File: config.mk
export PLATFORM = asap7
export DESIGN_NAME = ppu_cpu_regs
export DESIGN_NICKNAME = d
export VERILOG_FILES = /design/src/rtl/ppu_pkg.sv /design/src/rtl/ppu_vram_port.sv /design/src/rtl/ppu_cpu_regs.sv
export SDC_FILE = /design/constraint.sdc
export NUM_CORES = 1
export LEC_CHECK = 0
export BUFFER_PORTS_ARGS = -buffer_cell BUFx2_ASAP7_75t_R
export CORE_MARGIN = 0.5
export CORE_UTILIZATION = 55
export CORNER = BC
export CTS_CLUSTER_DIAMETER = 20
export DETAILED_ROUTE_END_ITERATION = 8
export PLACE_DENSITY = 0.85
export SETUP_SLACK_MARGIN = 10.0
export SLEW_MARGIN = 10
export SYNTH_ARGS = -nofsm -noshare
export SYNTH_HDL_FRONTEND = slang
export SYNTH_SLANG_ARGS = --single-unit
File: constraint.sdc
# times in ps, capacitances in fF
create_clock -name CLK -period 370 [get_ports CLK]
set_input_delay 55.5 -clock CLK [delete_from_list [all_inputs] [get_ports CLK]]
set_output_delay 55.5 -clock CLK [all_outputs]
set_load 5 [all_outputs]
File: src/rtl/ppu_pkg.sv
// Shared definitions for the PPU CPU register window: register offsets, PPUCTRL bits,
// VRAM port FSM states and the 14-bit PPU address type.
package ppu_pkg;

    localparam logic [2:0] PPUCTRL   = 3'd0;
    localparam logic [2:0] PPUMASK   = 3'd1;
    localparam logic [2:0] PPUSTATUS = 3'd2;
    localparam logic [2:0] OAMADDR   = 3'd3;
    localparam logic [2:0] OAMDATA   = 3'd4;
    localparam logic [2:0] PPUSCROLL = 3'd5;
    localparam logic [2:0] PPUADDR   = 3'd6;
    localparam logic [2:0] PPUDATA   = 3'd7;

    localparam int NMI_EN = 7;
    localparam int INC32  = 2;

    typedef enum logic [1:0] {IDLE, REQ, ACC, WAIT} vram_fsm_t;

    typedef logic [13:0] vram_addr_t;

    // One queued $2007 access; dir=1 is a write.
    typedef struct packed {
        logic       dir;
        vram_addr_t addr;
        logic [7:0] data;
    } vram_op_t;

    // PPUDATA address step; the 14-bit type gives the wrap for free.
    function automatic vram_addr_t vram_step(input vram_addr_t a, input logic inc32);
        return a + (inc32 ? 14'd32 : 14'd1);
    endfunction

endpackage

File: src/rtl/ppu_vram_port.sv
// Single-beat PPU-bus master for $2007 accesses, with a one-deep pending slot.
// Latency: enqueue -> REQ next CLK, one ACC CLK after grant, reads add VRAM_RD_LAT CLKs.
// Backpressure: waits on vram_gnt; a third outstanding access is dropped and flags overrun.
module ppu_vram_port
    import ppu_pkg::*;
#(
    parameter int VRAM_RD_LAT = 1
) (
    input  logic       clk,
    input  logic       rst_n,
    input  logic       enqueue,
    input  logic       dir,
    input  vram_addr_t addr,
    input  logic [7:0] wdata,
    output logic       vram_req,
    input  logic       vram_gnt,
    output vram_addr_t ppu_addr,
    output logic [7:0] ppu_data_out,
    input  logic [7:0] ppu_data_in,
    output logic       ppu_read,
    output logic       ppu_write,
    output logic       rdata_valid,
    output logic [7:0] rdata,
    output logic       overrun
);

    localparam int CW = (VRAM_RD_LAT > 1) ? $clog2(VRAM_RD_LAT) : 1;

    vram_fsm_t      state;
    vram_op_t       cur;
    vram_op_t       pend;
    logic           pend_vld;
    logic [CW-1:0]  lat_cnt;
    vram_op_t       new_op;

    assign new_op = '{dir: dir, addr: addr, data: wdata};

    always_ff @(posedge clk or negedge rst_n) begin
        if (!rst_n) begin
            state    <= IDLE;
            cur      <= '0;
            pend     <= '0;
            pend_vld <= 1'b0;
            lat_cnt  <= '0;
            overrun  <= 1'b0;
        end else begin
            if (state == IDLE) begin
                // Pending slot drains first; a same-cycle enqueue refills it.
                if (pend_vld) begin
                    cur      <= pend;
                    state    <= REQ;
                    pend_vld <= enqueue;
                    if (enqueue)
                        pend <= new_op;
                end else if (enqueue) begin
                    cur   <= new_op;
                    state <= REQ;
                end
            end else begin
                if (enqueue) begin
                    if (!pend_vld) begin
                        pend     <= new_op;
                        pend_vld <= 1'b1;
                    end else begin
                        overrun <= 1'b1;
                    end
                end
                case (state)
                    REQ: if (vram_gnt) state <= ACC;
                    ACC: begin
                        state   <= cur.dir ? IDLE : WAIT;
                        lat_cnt <= CW'(VRAM_RD_LAT - 1);
                    end
                    WAIT: begin
                        if (lat_cnt == '0)
                            state <= IDLE;
                        else
                            lat_cnt <= lat_cnt - 1'b1;
                    end
                    default: state <= IDLE;
                endcase
            end
        end
    end

    assign vram_req     = (state != IDLE);
    assign ppu_addr     = cur.addr;
    assign ppu_data_out = cur.data;
    assign ppu_write    = (state == ACC) &&  cur.dir;
    assign ppu_read     = (state == ACC) && !cur.dir;
    assign rdata_valid  = (state == WAIT) && (lat_cnt == '0);
    assign rdata        = ppu_data_in;

endmodule

File: src/rtl/ppu_cpu_regs.sv
// CPU-side PPU register window $2000-$2007: control/scroll/address state, status, NMI.
// Latency: register writes visible next CLK, reads combinational; $2007 via ppu_vram_port.
// Backpressure: none toward the CPU; excess $2007 traffic is dropped and DBG_OVERRUN set.
module ppu_cpu_regs
    import ppu_pkg::*;
#(
    parameter int VRAM_RD_LAT = 1
) (
    input  logic        CLK,
    input  logic        RESET_n,
    input  logic        CPU_STB,
    input  logic [2:0]  CPU_ADDR,
    input  logic [7:0]  CPU_DATA_IN,
    input  logic        CPU_wren,
    input  logic        CPU_rden,
    output logic [7:0]  CPU_DATA_OUT,
    input  logic        VBLANK_SET,
    input  logic        VBLANK_CLR,
    input  logic        SPR0_HIT_SET,
    input  logic        SPR_OVF_SET,
    output logic        NMI_n,
    output logic [7:0]  CTRL,
    output logic [7:0]  MASK,
    output logic [7:0]  SCROLL_X,
    output logic [7:0]  SCROLL_Y,
    output logic [7:0]  OAM_ADDR,
    output logic        OAM_WE,
    output logic [7:0]  OAM_WDATA,
    input  logic [7:0]  OAM_RDATA,
    output logic        VRAM_REQ,
    input  logic        VRAM_GNT,
    output logic [13:0] PPU_ADDR,
    output logic [7:0]  PPU_DATA_OUT,
    input  logic [7:0]  PPU_DATA_IN,
    output logic        PPU_READ,
    output logic        PPU_WRITE,
    output logic        DBG_OVERRUN
);

    logic       wr, rd;
    logic       w;
    vram_addr_t t, v;
    logic [7:0] io_latch;
    logic [7:0] rd_buf;
    logic       vblank, spr0, ovf;
    logic       vram_enq;
    logic       rdata_valid;
    logic [7:0] rdata;

    // Write wins when both qualifiers are set.
    assign wr       = CPU_STB && CPU_wren;
    assign rd       = CPU_STB && !CPU_wren && CPU_rden;
    assign vram_enq = (wr || rd) && (CPU_ADDR == PPUDATA);

    always_comb begin
        CPU_DATA_OUT = io_latch;
        case (CPU_ADDR)
            PPUSTATUS: CPU_DATA_OUT = {vblank, spr0, ovf, io_latch[4:0]};
            OAMDATA:   CPU_DATA_OUT = OAM_RDATA;
            PPUDATA:   CPU_DATA_OUT = rd_buf;
            default:   CPU_DATA_OUT = io_latch;
        endcase
    end

    always_ff @(posedge CLK or negedge RESET_n) begin
        if (!RESET_n) begin
            CTRL      <= '0;
            MASK      <= '0;
            SCROLL_X  <= '0;
            SCROLL_Y  <= '0;
            OAM_ADDR  <= '0;
            OAM_WE    <= 1'b0;
            OAM_WDATA <= '0;
            w         <= 1'b0;
            t         <= '0;
            v         <= '0;
            io_latch  <= '0;
            rd_buf    <= '0;
            vblank    <= 1'b0;
            spr0      <= 1'b0;
            ovf       <= 1'b0;
            NMI_n     <= 1'b1;
        end else begin
            OAM_WE <= wr && (CPU_ADDR == OAMDATA);
            if (wr)
                io_latch <= CPU_DATA_IN;
            else if (rd)
                io_latch <= CPU_DATA_OUT;

            // OAM_ADDR advances after the write pulse so the strobe sees the target slot.
            if (wr && CPU_ADDR == OAMADDR)
                OAM_ADDR <= CPU_DATA_IN;
            else if (OAM_WE)
                OAM_ADDR <= OAM_ADDR + 8'd1;

            if (wr) begin
                case (CPU_ADDR)
                    PPUCTRL: CTRL <= CPU_DATA_IN;
                    PPUMASK: MASK <= CPU_DATA_IN;
                    OAMDATA: OAM_WDATA <= CPU_DATA_IN;
                    PPUSCROLL: begin
                        if (!w) SCROLL_X <= CPU_DATA_IN;
                        else    SCROLL_Y <= CPU_DATA_IN;
                        w <= !w;
                    end
                    PPUADDR: begin
                        if (!w) begin
                            t[13:8] <= CPU_DATA_IN[5:0];
                        end else begin
                            t[7:0] <= CPU_DATA_IN;
                            v      <= {t[13:8], CPU_DATA_IN};
                        end
                        w <= !w;
                    end
                    default: ;
                endcase
            end

            if (rd && CPU_ADDR == PPUSTATUS)
                w <= 1'b0;
            if (vram_enq)
                v <= vram_step(v, CTRL[INC32]);
            if (rdata_valid)
                rd_buf <= rdata;

            // A status read racing VBLANK_SET suppresses the flag for this frame.
            if (VBLANK_CLR || (rd && CPU_ADDR == PPUSTATUS))
                vblank <= 1'b0;
            else if (VBLANK_SET)
                vblank <= 1'b1;
            if (VBLANK_CLR) begin
                spr0 <= 1'b0;
                ovf  <= 1'b0;
            end else begin
                if (SPR0_HIT_SET) spr0 <= 1'b1;
                if (SPR_OVF_SET)  ovf  <= 1'b1;
            end

            NMI_n <= !(vblank && CTRL[NMI_EN]);
        end
    end

    ppu_vram_port #(
        .VRAM_RD_LAT (VRAM_RD_LAT)
    ) u_vram_port (
        .clk          (CLK),
        .rst_n        (RESET_n),
        .enqueue      (vram_enq),
        .dir          (wr),
        .addr         (v),
        .wdata        (CPU_DATA_IN),
        .vram_req     (VRAM_REQ),
        .vram_gnt     (VRAM_GNT),
        .ppu_addr     (PPU_ADDR),
        .ppu_data_out (PPU_DATA_OUT),
        .ppu_data_in  (PPU_DATA_IN),
        .ppu_read     (PPU_READ),
        .ppu_write    (PPU_WRITE),
        .rdata_valid  (rdata_valid),
        .rdata        (rdata),
        .overrun      (DBG_OVERRUN)
    );

endmodule

======== Yosys cells after proc, flatten, opt, wreduce, memory -nomap -nowiden ========
Index checks and enable logic that the tools add are counted.
Widths: inputs -> output; s select.
storage, ports and cells
  register bits ........................... 141
  output and inout port bits .............. 84
operators by class
  add/subtract/negate cells ............... 3
  eq/ne operators ......................... 16
  mux-type cells .......................... 37
  bitwise operators ....................... 3
  reduce and logical (&&, ||, !) cells .... 47
operators with widths
  operator             number
  $mux 23              6
  $mux 14              4
  $mux 8               4
  $reduce_bool 2->1    14
  $pmux 8 s3           1
  $reduce_and 3->1     6
  $add 14x6->14        1
  $mux 1               13
  $eq 3x3->1 const B   4
  $mux 2               6
  $reduce_and 2->1     6
  $logic_and 1x1->1    11
  $add 8x1->8 const B  1
  $eq 3x2->1 const B   2
  $mux 6               1
  $pmux 2 s3           1
  $eq 2x2->1 const B   2
  $logic_not 1->1      4
  $ne 2x1->1 const B   2
  $reduce_and 4->1     1
  $eq 3x1->1 const B   1
  $logic_not 3->1      1
  $ne 3x1->1 const B   1
  $ne 3x2->1 const B   1
  other kinds (9)      12

======== Depth between registers and ports, before layout ========
Gate-level depths: netlist (run 1).
  depth after elaboration ................. 8
  gate-level depth with buffers ........... 8
  gate-level depth less buffers ........... 7

======== Cells and area by module ========
A second synthesis (run 1) with hierarchy kept.
second synthesis, totals
  cells, all modules ...................... 737
  area total of the unflattened synthesis .. 106.857 sq um
modules (own cells, without submodules)
  module         instances  cells an instance  area each (sq um)  sequential area each (sq um)
  ppu_cpu_regs   1          479                68.380             34.117
  ppu_vram_port  1          258                38.477             18.954

======== Least setup slack after synthesis (run 1) ========
OpenSTA, ideal clock, no wires.
  kind .................................... reg2reg
  from .................................... register u_vram_port.state[0]
  to ...................................... register u_vram_port.pend[6] in the netlist's numbering
  library setup time ...................... 14.7 ps
  arrival ................................. 202.4 ps
  setup slack ............................. 152.9 ps
  cell stages (with the launch flop) ...... 8
  buffers on the path ..................... 2
  period minus slack after synthesis ...... 217.1 ps
  cells stage by stage .................... DFFASRHQNx1 > NAND2x1 > XNOR2x2 > OR2x2 > BUFx3 > BUFx4f > NAND2x1 > OA21x2
on the way
  word-level cells in the longest chain between the ends .. 3
ends and longest elaborated chain
  item                                          RTL line             text
  from (decl)                                   ppu_vram_port.sv:29  vram_fsm_t state;
  from (signal assigned)                        ppu_vram_port.sv:71  state <= cur.dir ? IDLE : WAIT;
  $logic_not 2->1 *                             ppu_vram_port.sv:47  if (state == IDLE) begin
  $ne 2x1->1 (no line) (tied with other cells)  --
  $reduce_and 4->1 (no line)                    --
  to (signal assigned)                          ppu_vram_port.sv:54  pend <= new_op;
  to (signal assigned)                          ppu_vram_port.sv:62  pend <= new_op;
  to (decl)                                     ppu_vram_port.sv:31  vram_op_t pend;
Mark *: on every way between the ends. The rest lies on a longest branch, timed or not.
A chain may end at the register's enable or synchronous reset.

======== Worst setup path after layout (run 1) ========
  from .................................... input port CPU_ADDR[1]
  to ...................................... output port CPU_DATA_OUT[2]
on the way
  word-level cells in the longest chain between the ends .. 2
ends and longest elaborated chain
  item                                      RTL line            text
  from (decl)                               ppu_cpu_regs.sv:12  input logic [2:0] CPU_ADDR,
  $eq 3x3->1 or $eq 3x2->1 (tied branches)  ppu_cpu_regs.sv:57  case (CPU_ADDR)
  $pmux 8 s3 *                              ppu_cpu_regs.sv:57
  to (decl)                                 ppu_cpu_regs.sv:16  output logic [7:0] CPU_DATA_OUT,
Marks and branches as above.

==> results of run 1 <==
==> cell type report <==
| type | count | area [um2] | share of cell area [%] |
|---|---|---|---|
| multi-input cells | 400 | 40.18 | 32.99 |
| clock inverters | 8 | 0.6707 | 0.5506 |
| repair buffers | 124 | 9.113 | 7.481 |
| flip-flops and latches | 140 | 53.07 | 43.57 |
| inverters | 119 | 5.263 | 4.321 |
| well taps | 100 | 2.916 | 2.394 |
| tie cells | 140 | 6.124 | 5.028 |
| clock buffers | 24 | 4.461 | 3.663 |
==> logic make-up after synthesis <==
kind of cell	Yosys count	synth area share, %
compound gates	225	22.81
buf+inv	184	10.06
simple gates	165	14.39
flops	140	51.16
xor+xnor	7	1.082
fa+ha+maj	3	0.4498
other cells	1	0.04216
==> placed cells by master (no fill, tap or decap), drive strengths merged, types with 11 or more instances in the layout <==
master and instances:
BUF 148, DFFASRHQN 140, TIEHI 140, INV 127, AO21 102, NAND2 54
NOR2 44, OA21 43, OA211 28, AND3 16, OR3 12, AND2 12
OR4 11, AOI21 11
==> worst max-delay path, cell delays in order <==
cell and delay (ps):
BUFx2_ASAP7_75t_R 34, INVx1_ASAP7_75t_R 33, AND3x1_ASAP7_75t_R 28, AO22x1_ASAP7_75t_R 24, AO21x1_ASAP7_75t_R 19, BUFx2_ASAP7_75t_R 21
==> worst paths after layout <==
path | startpoint | end | slack (ps) | depth (start not counted)
max | CPU_ADDR[1] | CPU_DATA_OUT[2] | 95 | 6
min | PPU_DATA_IN[2] | rd_buf[2] | 6 | 2
max reg2reg | u_vram_port.pend_vld | u_vram_port.pend[18] | 122 | 5
min reg2reg | u_vram_port.ppu_data_out[2] | u_vram_port.ppu_data_out[2] | 39 | 1
max in group asynchronous | RESET_n | rd_buf[5] | 258 | 2
min in group asynchronous | RESET_n | u_vram_port.ppu_data_out[1] | 8 | 1
==> routing by layer <==
metal	share of wire [%]	global-route usage, %	vias up
M2	35	29.02	4080
M4	14	3.322	86
M1	-	-	2683
M7	0	0	-
M6	0	0	0
M3	48	22.85	607
M5	3.2	3.739	0
==> registers in the layout, indices dropped and copies added (netlist names), 2 cells and up <==
signal                    count
SCROLL_X                      8
t                             6
io_latch                      8
v                            14
u_vram_port.state             2
MASK                          8
OAM_ADDR                      8
CTRL                          8
SCROLL_Y                      8
rd_buf                        8
u_vram_port.ppu_addr         14
OAM_WDATA                     8
u_vram_port.pend             23
u_vram_port.ppu_data_out      8
==> metrics by stage <==
| stage | cells | worst slack [ps] | hold slack [ps] | instance area [um2] |
|---|---|---|---|---|
| 6_report | 1055 | 95.24 | 5.907 | 121.8 |
| 4_1_cts | 1055 | 100.0 | 4.168 | 121.8 |
| 3_5_place_dp | 1023 | 86.12 | 39.54 | 116.7 |
| 3_3_place_gp | 1023 | 89.52 | 39.46 | 116.7 |
| 5_1_grt | 1055 | 92.80 | 2.079 | 121.8 |
| 2_1_floorplan | 864 | 152.9 | 29.71 | 109.8 |
==> where the power goes <==
part	switching (mW)	internal, mW	total [mW]
logic	0.534	0.439	0.973
clock network	0.232	0.344	0.576
registers	0.178	0.854	1.03
total	0.945	1.64	2.58
==> impl_metrics.prom, run 1 <==
# TYPE chip_impl_metric gauge
chip_impl_metric{name="post_synth_instance_area",unit="um2"} 103.7
chip_impl_metric{name="relative_max_transition_margin",unit="%"} 55.75
chip_impl_metric{name="floorplan.initialDensity",unit="%"} 56.25
chip_impl_metric{name="drive_gt1_share",unit="%"} 28.17
chip_impl_metric{name="clockBufferDepth",unit=""} 2
chip_impl_metric{name="synth_cell_types",unit=""} 39
chip_impl_metric{name="placementRows",unit=""} 50
chip_impl_metric{name="skew",unit="ps"} 3.503
chip_impl_metric{name="drt-wirelength-per-cell",unit="um"} 1.940
chip_impl_metric{name="drt-vias-per-instance",unit=""} 7.067
chip_impl_metric{name="ys_async_sr_fraction",unit="%"} 100.0
chip_impl_metric{name="fin_total_pwr",unit="mW"} 2.581
chip_impl_metric{name="die_area",unit="um2"} 217.1
chip_impl_metric{name="detail_route.drc_violations",unit=""} 0
chip_impl_metric{name="post-synth-top-area-fraction",unit="%"} 51.16
chip_impl_info{name="tritoncts",value="done"} 1
chip_impl_info{name="hold_path_class",value="in -> reg"} 1
chip_impl_info{name="grt_setup_unrepaired",value="false"} 1
chip_impl_metric{name="timing.critical_path.arrival",unit="ps"} 219
chip_impl_metric{name="mapped_avg_cell_area",unit="um2"} 0.1431
chip_impl_metric{name="yosysSeqAreaShare",unit="%"} 51.16
chip_impl_info{name="synth_commonest_cells",value="DFFASRHQNx1_ASAP7_75t_R, INVx1_ASAP7_75t_R, AO21x1_ASAP7_75t_R, BUFx2_ASAP7_75t_R, NAND2x1_ASAP7_75t_R"} 1
chip_impl_metric{name="fill_cells",unit=""} 959
chip_impl_metric{name="floorplan.io_pins",unit=""} 121
chip_impl_info{name="critical_path_class",value="in -> out"} 1
chip_impl_metric{name="biggest_fanout_along_the_worst_timing_path",unit=""} 18
chip_impl_info{name="run_status",value="completed"} 1
chip_impl_metric{name="vdd.ir_drop.worst",unit="uV"} 5453
chip_impl_metric{name="maxSlewViolCount",unit=""} 0
chip_impl_metric{name="finalSetupTns",unit="ps"} 0
chip_impl_metric{name="period_share",unit="%"} 74.26
chip_impl_info{name="clock-root-buffer",value="BUFx4_ASAP7_75t_R"} 1
chip_impl_metric{name="leakagePower",unit="nW"} 56.47
chip_impl_metric{name="max_freq",unit="MHz"} 3640
chip_impl_metric{name="final_hpwl_dp",unit="mm"} 1.437
chip_impl_metric{name="grt_use_total",unit="%"} 11.89
chip_impl_metric{name="place.port_buffers",unit=""} 120
chip_impl_metric{name="cts_sinks",unit=""} 140
chip_impl_metric{name="worstPathRequired",unit="ps"} 315
chip_impl_info{name="yosys.cell_count.top_type",value="DFFASRHQNx1_ASAP7_75t_R"} 1
chip_impl_metric{name="die_height",unit="um"} 14.73
chip_impl_metric{name="wl_m2",unit="um"} 711
chip_impl_metric{name="postLayoutCoreUtil",unit="%"} 66.04
chip_impl_metric{name="path_clk_slew",unit="ps"} 12
chip_impl_metric{name="setup_viol",unit=""} 0
chip_impl_metric{name="grt_first_pass_wirelength",unit="mm"} 3.236
chip_impl_metric{name="core-area",unit="um2"} 184.4
chip_impl_metric{name="detail_route.iter0.violations",unit=""} 242
chip_impl_info{name="synth_area_leaders",value="DFFASRHQNx1_ASAP7_75t_R, AO21x1_ASAP7_75t_R, INVx1_ASAP7_75t_R, NAND2x1_ASAP7_75t_R, OA21x2_ASAP7_75t_R"} 1
chip_impl_metric{name="grt_max_degree",unit=""} 53
chip_impl_info{name="cp-start-kind",value="input pin"} 1
chip_impl_info{name="synth_area_leader_cell",value="DFFASRHQNx1_ASAP7_75t_R"} 1
chip_impl_metric{name="m3_length",unit="um"} 985
chip_impl_metric{name="fin_nets",unit=""} 980
chip_impl_metric{name="report.final.hold_viol_count",unit=""} 0
chip_impl_metric{name="area.growth.synth_to_final",unit="%"} 17.41
chip_impl_metric{name="post_cts.repair.setup_buffers",unit=""} 0
chip_impl_metric{name="ctsHtreeMaxLevel",unit=""} 4
chip_impl_metric{name="synthesis.instances",unit=""} 725
chip_impl_metric{name="vias",unit=""} 7456
chip_impl_metric{name="post_cts.resized_instances",unit=""} 0
chip_impl_metric{name="route.antenna.remaining_nets",unit=""} 0
chip_impl_metric{name="ys_warn_count",unit=""} 1
chip_impl_metric{name="detailedRoute.firstPassIterationCount",unit=""} 4
chip_impl_metric{name="clk-insertion-delay-late",unit="ps"} 62
chip_impl_info{name="postSynth.topFlopCell",value="DFFASRHQNx1_ASAP7_75t_R"} 1
chip_impl_metric{name="hold_buffers",unit=""} 0
chip_impl_metric{name="globalplace.congestion",unit=""} 0.5603
chip_impl_metric{name="wl_m4",unit="um"} 284
chip_impl_metric{name="grt_pass1_vias",unit=""} 6593
chip_impl_metric{name="tritoncts.num_buffers",unit=""} 17
chip_impl_metric{name="finalWorstPathRequiredPeriod",unit="ps"} 274.8
chip_impl_metric{name="ys_ff_latch",unit=""} 140
chip_impl_metric{name="power.density",unit="nW/um2"} 21190
chip_impl_metric{name="globalRoute.totalOverflow",unit=""} 0
chip_impl_metric{name="diodes",unit=""} 0
chip_impl_metric{name="routed_wl",unit="mm"} 2.047
chip_impl_info{name="worstSetupEndpointType",value="primary output"} 1
chip_impl_metric{name="worst_pin_slew",unit="ps"} 141.6
chip_impl_metric{name="cap_violations",unit=""} 0
chip_impl_metric{name="die_x_extent",unit="um"} 14.73
Power figures use the tool's default switching activity.
==> run 2, diff against run 1 <==
--- a/config.mk
+++ b/config.mk
@@ -7,11 +7,11 @@
 export LEC_CHECK = 0
 export BUFFER_PORTS_ARGS = -buffer_cell BUFx2_ASAP7_75t_R
 export CORE_MARGIN = 0.5
-export CORE_UTILIZATION = 55
+export CORE_UTILIZATION = 52
 export CORNER = BC
 export CTS_CLUSTER_DIAMETER = 20
 export DETAILED_ROUTE_END_ITERATION = 8
-export PLACE_DENSITY = 0.85
+export PLACE_DENSITY = 0.84
 export SETUP_SLACK_MARGIN = 10.0
 export SLEW_MARGIN = 10
 export SYNTH_ARGS = -nofsm -noshare
==> constraint.sdc (replaced) <==
# times in ps, capacitances in fF
create_clock -name CLK -period 250 [get_ports CLK]
set_input_delay 37.5 -clock CLK [delete_from_list [all_inputs] [get_ports CLK]]
set_output_delay 37.5 -clock CLK [all_outputs]
set_load 5 [all_outputs]
==> impl_metrics.prom, run 2 (same netlist as run 1, synthesis figures left out) <==
# TYPE chip_impl_metric gauge
chip_impl_info{name="run_status",value="completed"} 1
chip_impl_metric{name="relative_max_transition_margin",unit="%"} 65.19
chip_impl_metric{name="worstPathRequired",unit="ps"} 213
chip_impl_metric{name="tritoncts.num_buffers",unit=""} 17
chip_impl_metric{name="grt_use_total",unit="%"} 11.60
chip_impl_metric{name="die_x_extent",unit="um"} 15.12
chip_impl_metric{name="detailedRoute.firstPassIterationCount",unit=""} 4
chip_impl_metric{name="ctsHtreeMaxLevel",unit=""} 4
chip_impl_info{name="clock-root-buffer",value="BUFx4_ASAP7_75t_R"} 1
chip_impl_metric{name="global_route.usage.m2",unit="%"} 27.20
chip_impl_info{name="r2r-end",value="v[7]"} 1
chip_impl_metric{name="fin_total_pwr",unit="mW"} 3.891
chip_impl_metric{name="fin_nets",unit=""} 1020
chip_impl_info{name="worstSetupEndpointType",value="primary output"} 1
chip_impl_metric{name="final_hpwl_dp",unit="mm"} 1.492
chip_impl_metric{name="area.growth.synth_to_final",unit="%"} 21.00
chip_impl_metric{name="leakagePower",unit="nW"} 59.63
chip_impl_metric{name="diodes",unit=""} 0
chip_impl_info{name="most_utilized_layer_in_the_global_route_result",value="M2"} 1
chip_impl_info{name="worst_r2r_startpoint",value="v[2]"} 1
chip_impl_metric{name="drt-vias-per-instance",unit=""} 6.792
chip_impl_metric{name="report.final.hold_viol_count",unit=""} 0
chip_impl_metric{name="detail_route.drc_violations",unit=""} 0
chip_impl_metric{name="cap_violations",unit=""} 0
chip_impl_metric{name="power.density",unit="nW/um2"} 31000
chip_impl_metric{name="clk-insertion-delay-late",unit="ps"} 62
chip_impl_metric{name="grt_max_degree",unit=""} 47
chip_impl_metric{name="floorplan.initialDensity",unit="%"} 52.63
chip_impl_metric{name="grt_use_m4",unit="%"} 3.105
chip_impl_metric{name="detail_route.iter0.violations",unit=""} 228
chip_impl_info{name="commonest_cells_after_routing_fill_and_taps_aside",value="BUFx2_ASAP7_75t_R, DFFASRHQNx1_ASAP7_75t_R, TIEHIx1_ASAP7_75t_R"} 1
chip_impl_metric{name="path_clk_slew",unit="ps"} 13
chip_impl_metric{name="floorplan.io_pins",unit=""} 121
chip_impl_metric{name="timing.critical_path.arrival",unit="ps"} 193
chip_impl_metric{name="reg2regPathDepth",unit=""} 7
chip_impl_metric{name="max_freq",unit="MHz"} 4339
chip_impl_metric{name="finalSetupTns",unit="ps"} 0
chip_impl_metric{name="core-area",unit="um2"} 197.1
chip_impl_metric{name="globalplace.congestion",unit=""} 0.5652
chip_impl_metric{name="biggest_fanout_along_the_worst_timing_path",unit=""} 3
chip_impl_info{name="tritoncts",value="done"} 1
chip_impl_metric{name="grt_pass1_vias",unit=""} 6978
chip_impl_metric{name="die_area",unit="um2"} 228.7
chip_impl_metric{name="fill_cells",unit=""} 999
chip_impl_info{name="beginning_of_the_critical_path",value="vblank"} 1
chip_impl_metric{name="drt-wirelength-per-cell",unit="um"} 1.898
chip_impl_metric{name="place.port_buffers",unit=""} 120
chip_impl_metric{name="setup_viol",unit=""} 0
chip_impl_metric{name="die_height",unit="um"} 15.12
chip_impl_metric{name="flip_flop_count_of_the_largest_register_after_layout",unit=""} 23
chip_impl_info{name="cp-start-kind",value="flop"} 1
chip_impl_metric{name="max_stage_delay",unit="ps"} 47
chip_impl_metric{name="routed_wl",unit="mm"} 2.086
chip_impl_metric{name="drive_gt1_share",unit="%"} 31.06
chip_impl_metric{name="grt.m3_usage",unit="%"} 23.44
chip_impl_metric{name="clockBufferDepth",unit=""} 2
chip_impl_metric{name="placementRows",unit=""} 52
chip_impl_metric{name="worst_pin_slew",unit="ps"} 111.4
chip_impl_info{name="critical_path_class",value="reg -> out"} 1
chip_impl_metric{name="post_cts.resized_instances",unit=""} 0
chip_impl_metric{name="reg2reg_setup_slack",unit="ps"} 31
chip_impl_metric{name="cts_sinks",unit=""} 140
chip_impl_metric{name="route.antenna.remaining_nets",unit=""} 0
chip_impl_metric{name="period_share",unit="%"} 92.18
chip_impl_info{name="hold_path_class",value="in -> async"} 1
chip_impl_metric{name="skew",unit="ps"} 3.637
chip_impl_info{name="top_register",value="u_vram_port.pend"} 1
chip_impl_metric{name="vias",unit=""} 7464
chip_impl_metric{name="finalWorstPathRequiredPeriod",unit="ps"} 230.4
chip_impl_metric{name="grt_first_pass_wirelength",unit="mm"} 3.372
chip_impl_metric{name="globalRoute.totalOverflow",unit=""} 0
chip_impl_info{name="most_common_cell_after_layout_fill_and_taps_aside",value="BUFx2_ASAP7_75t_R"} 1
chip_impl_info{name="sequence_of_cells_on_the_critical_path",value="OR4x1 > OA211x2 > OAI21x1 > BUFx2"} 1
chip_impl_metric{name="maxSlewViolCount",unit=""} 0
chip_impl_metric{name="vdd.ir_drop.worst",unit="uV"} 9529
chip_impl_info{name="grt_setup_unrepaired",value="false"} 1
chip_impl_info{name="max_stage_delay_cell_worst_path",value="DFFASRHQNx1_ASAP7_75t_R"} 1
## run 2: how the worst max path moves through the flow
stage	depth (start not counted)	to	slack (ps)
floorplan	7	u_vram_port.pend[6]	33
global placement	6	SCROLL_X[4]	33
detailed placement	6	u_vram_port.ppu_data_out[0]	31
CTS	4	CPU_DATA_OUT[7]	20
global route	4	CPU_DATA_OUT[7]	14
finish	4	CPU_DATA_OUT[7]	20
## run 2: cell type report
class                      count  area [um2]  share of cell area (%)
tap                          104       3.033                   2.416
clock inverter                 7      0.5978                  0.4762
inverter                     119       5.263                   4.193
clock buffer                  25       4.884                   3.891
tie                          140       6.124                   4.879
timing repair buffer         164       12.36                   9.850
multi-input combinational    400       40.18                   32.01
sequential                   140       53.07                   42.28
## run 2: timing repair
action / 4_1_cts / 5_1_grt
setup buffers: 0 / 0
endpoints found under the hold margin: 52 / 0
hold buffers: 25 / 0
## run 2: routing by layer
layer,vias to the layer above,share of wire [%],wire [um]
M1,2762,-,-
M2,4037,34,709
M3,578,50,1051
M4,85,13,267
M5,2,2.7,57
M6,0,0,0
M7,-,0,0
## run 2: through the flow
| step | utilization [%] | hold slack [ps] | std cells | setup slack [ps] | cell area (um2) |
|---|---|---|---|---|---|
| finish | 63.68 | 0.2981 | 1099 | 19.55 | 125.5 |
| global route | 63.68 | 1.236 | 1099 | 14.48 | 125.5 |
| CTS | 63.68 | 1.458 | 1099 | 19.59 | 125.5 |
| detailed placement | 59.97 | 39.57 | 1042 | 31.09 | 118.2 |
| global placement | 59.97 | 39.42 | 1042 | 32.90 | 118.2 |
| floorplan | - | 11.71 | 864 | 32.93 | 109.8 |
## run 2: critical path: cells and delay by family (launching register included)
kind,cells,cell delay [ps]
flip-flops,1,47
AO/OA/AOI/OAI,2,35
AND/OR/NAND/NOR,1,26
buffers and inverters,1,22
## run 2: power breakdown
part	leakage, nW	internal [mW]	switching (mW)
sequential	16.3	1.26	0.244
combinational	38.3	0.670	0.816
clock	5.02	0.554	0.343
==> run 3, diff against run 2 <==
--- a/config.mk
+++ b/config.mk
@@ -6,8 +6,10 @@
 export NUM_CORES = 1
 export LEC_CHECK = 0
 export BUFFER_PORTS_ARGS = -buffer_cell BUFx2_ASAP7_75t_R
+export CELL_PAD_IN_SITES_DETAIL_PLACEMENT = 1
+export CELL_PAD_IN_SITES_GLOBAL_PLACEMENT = 1
 export CORE_MARGIN = 0.5
-export CORE_UTILIZATION = 52
+export CORE_UTILIZATION = 42
 export CORNER = BC
 export CTS_CLUSTER_DIAMETER = 20
 export DETAILED_ROUTE_END_ITERATION = 8
==> impl_metrics.prom, run 3 (same netlist as run 1, synthesis figures left out) <==
# TYPE chip_impl_metric gauge
chip_impl_info{name="path_common_cell",value="BUFx2_ASAP7_75t_R"} 1
chip_impl_info{name="top_register",value="u_vram_port.pend"} 1
chip_impl_metric{name="ctsHtreeMaxLevel",unit=""} 4
chip_impl_metric{name="clk-insertion-delay-late",unit="ps"} 63
chip_impl_metric{name="cts_sinks",unit=""} 140
chip_impl_metric{name="reg2regPathDepth",unit=""} 7
chip_impl_metric{name="depth_of_the_worst_hold_timing_path",unit=""} 2
chip_impl_metric{name="area.growth.synth_to_final",unit="%"} 21.43
chip_impl_info{name="timing.critical_path.max_delay_family",value="buffers and inverters"} 1
chip_impl_metric{name="worst_pin_slew",unit="ps"} 117.7
chip_impl_metric{name="reg2reg_setup_slack",unit="ps"} 26
chip_impl_metric{name="flip_flop_count_of_the_largest_register_after_layout",unit=""} 23
chip_impl_metric{name="max_stage_delay",unit="ps"} 36
chip_impl_metric{name="timing.critical_path.arrival",unit="ps"} 195
chip_impl_metric{name="detail_route.iter0.violations",unit=""} 168
chip_impl_info{name="clock-root-buffer",value="BUFx4_ASAP7_75t_R"} 1
chip_impl_metric{name="cell_internal_pwr",unit="mW"} 2.381
chip_impl_metric{name="postLayoutCoreUtil",unit="%"} 51.37
chip_impl_metric{name="final_hpwl_dp",unit="mm"} 1.614
chip_impl_metric{name="globalRoute.totalOverflow",unit=""} 0
chip_impl_metric{name="finalWorstPathRequiredPeriod",unit="ps"} 232.7
chip_impl_metric{name="grt_use_total",unit="%"} 10.40
chip_impl_metric{name="fin_nets",unit=""} 1021
chip_impl_info{name="cp-start-kind",value="input pin"} 1
chip_impl_info{name="sequence_of_cells_on_the_critical_path",value="BUFx2 > INVx1 > AND3x1 > AO22x1 > AO21x1 > BUFx2"} 1
chip_impl_metric{name="relative_max_transition_margin",unit="%"} 63.21
chip_impl_metric{name="floorplan.io_pins",unit=""} 121
chip_impl_info{name="hold_path_class",value="in -> reg"} 1
chip_impl_metric{name="total_switching_power",unit="mW"} 1.452
chip_impl_metric{name="die_area",unit="um2"} 279.4
chip_impl_metric{name="grt_pass1_vias",unit=""} 7229
chip_impl_metric{name="biggest_fanout_along_the_worst_timing_path",unit=""} 19
chip_impl_metric{name="power.density",unit="nW/um2"} 30420
chip_impl_info{name="tritoncts",value="done"} 1
chip_impl_metric{name="combinationalPowerShare",unit="%"} 39.0
chip_impl_metric{name="max_freq",unit="MHz"} 4298
chip_impl_metric{name="core-area",unit="um2"} 245.2
chip_impl_metric{name="post_cts.resized_instances",unit=""} 0
chip_impl_metric{name="layout_setup_ws",unit="ps"} 17.33
chip_impl_info{name="run_status",value="completed"} 1
chip_impl_metric{name="path_clk_slew",unit="ps"} 15
chip_impl_metric{name="drt-vias-per-instance",unit=""} 6.870
chip_impl_metric{name="place_ws",unit="ps"} 22.13
chip_impl_info{name="commonest_cells_after_routing_fill_and_taps_aside",value="BUFx2_ASAP7_75t_R, DFFASRHQNx1_ASAP7_75t_R, TIEHIx1_ASAP7_75t_R"} 1
chip_impl_metric{name="drive_gt1_share",unit="%"} 31.12
chip_impl_metric{name="fin_total_pwr",unit="mW"} 3.832
chip_impl_metric{name="vias",unit=""} 7639
chip_impl_metric{name="diodes",unit=""} 0
chip_impl_metric{name="power.switching_fraction",unit="%"} 37.88
chip_impl_metric{name="worstPathRequired",unit="ps"} 213
chip_impl_metric{name="hold_buffers",unit=""} 28
chip_impl_info{name="worstSetupEndpointType",value="primary output"} 1
chip_impl_metric{name="routed_wl",unit="mm"} 2.354
chip_impl_info{name="max_stage_delay_cell_worst_path",value="AND3x1_ASAP7_75t_R"} 1
chip_impl_metric{name="grt_first_pass_wirelength",unit="mm"} 3.742
chip_impl_metric{name="report.final.hold_viol_count",unit=""} 0
chip_impl_metric{name="power.sequential.fraction",unit="%"} 39.3
chip_impl_metric{name="route.antenna.remaining_nets",unit=""} 0
chip_impl_info{name="grt_setup_unrepaired",value="false"} 1
chip_impl_metric{name="path_depth",unit=""} 6
chip_impl_metric{name="tritoncts.num_buffers",unit=""} 17
chip_impl_metric{name="clockBufferDepth",unit=""} 2
chip_impl_metric{name="post_cts.repair.setup_buffers",unit=""} 0
chip_impl_metric{name="finalHoldWorstSlack",unit="ps"} 3.538
chip_impl_metric{name="floorplan.initialDensity",unit="%"} 42.30
chip_impl_metric{name="cap_violations",unit=""} 0
chip_impl_info{name="critical_path_class",value="in -> out"} 1
chip_impl_metric{name="drt-wirelength-per-cell",unit="um"} 2.117
chip_impl_metric{name="vdd.ir_drop.worst",unit="uV"} 8337
chip_impl_metric{name="leakagePower",unit="nW"} 59.48
chip_impl_metric{name="finalSetupTns",unit="ps"} 0
chip_impl_metric{name="clock_power_share",unit="%"} 21.7
chip_impl_metric{name="period_share",unit="%"} 93.07
chip_impl_metric{name="skew",unit="ps"} 4.171
chip_impl_metric{name="maxSlewViolCount",unit=""} 0
chip_impl_info{name="most_common_cell_after_layout_fill_and_taps_aside",value="BUFx2_ASAP7_75t_R"} 1
chip_impl_metric{name="globalplace.congestion",unit=""} 0.5347
chip_impl_metric{name="detail_route.drc_violations",unit=""} 0
chip_impl_metric{name="detailedRoute.firstPassIterationCount",unit=""} 4
chip_impl_metric{name="die_height",unit="um"} 16.72
chip_impl_metric{name="grt_max_degree",unit=""} 38
chip_impl_metric{name="placementRows",unit=""} 58
chip_impl_metric{name="place.port_buffers",unit=""} 120
chip_impl_metric{name="cp.buffers_inverters",unit=""} 3
chip_impl_metric{name="setup_viol",unit=""} 0
chip_impl_metric{name="die_x_extent",unit="um"} 16.72
## run 3: cell count changes in the layout (fill, tap and decap cells not counted), sizes merged
cell	change
CKINVDC	+2
INV	+4
BUF	-5
## run 3: routing by layer
layer	wire [um]	track usage (%)	up-vias
M2	889	25.05	4272
M3	1182	21.06	531
M5	55	2.442	0
M6	0	0	0
M7	0	0	-
M4	225	2.558	72
M1	-	-	2764
## run 3: area by class of cell
cell class	instances	area, um2
clock buffer	19	3.674
clock inverter	13	1.691
fill	1671	119.3
inverter	119	5.263
multi-input combinational	400	40.18
sequential	140	53.07
tap	116	3.383
tie	140	6.124
timing repair buffer	165	12.58
## run 3: path summary, 6_finish.rpt
| kind | from | endpoint |
|---|---|---|
| worst max-delay path | CPU_ADDR[0] | CPU_DATA_OUT[2] |
| worst min-delay path | CPU_DATA_IN[3] | OAM_ADDR[3] |
| worst max register to register | v[2] | v[7] |
| worst min register to register | u_vram_port.ppu_data_out[3] | u_vram_port.ppu_data_out[3] |
| max in group asynchronous | RESET_n | OAM_WDATA[4] |
| min in group asynchronous | RESET_n | CTRL[5] |
## run 3: power by group through the flow
stage                     combinational (mW)  sequential (mW)  clock, mW
after detailed placement                1.48             1.52          0
after floorplan                         1.23             1.49          0
final                                   1.49             1.51      0.832
after CTS                               1.50             1.51      0.841
after global placement                  1.47             1.52          0
after global routing                    1.56             1.53      0.871
## run 3: through the flow
stage	cell area [um2]	instances
4_1_cts	126.0	1112
3_5_place_dp	118.6	1052
6_report	126.0	1112
2_1_floorplan	109.8	864
5_1_grt	126.0	1112
3_3_place_gp	118.6	1052
## run 3: worst register-to-register path, stage by stage, from the launching register on
cell and delay [ps]:
DFFASRHQNx1_ASAP7_75t_R 50, OR2x2_ASAP7_75t_R 23, OR5x2_ASAP7_75t_R 47, INVx1_ASAP7_75t_R 14
FAx1_ASAP7_75t_R 21, OR3x1_ASAP7_75t_R 30, NOR2x1_ASAP7_75t_R 9, AO221x1_ASAP7_75t_R 16
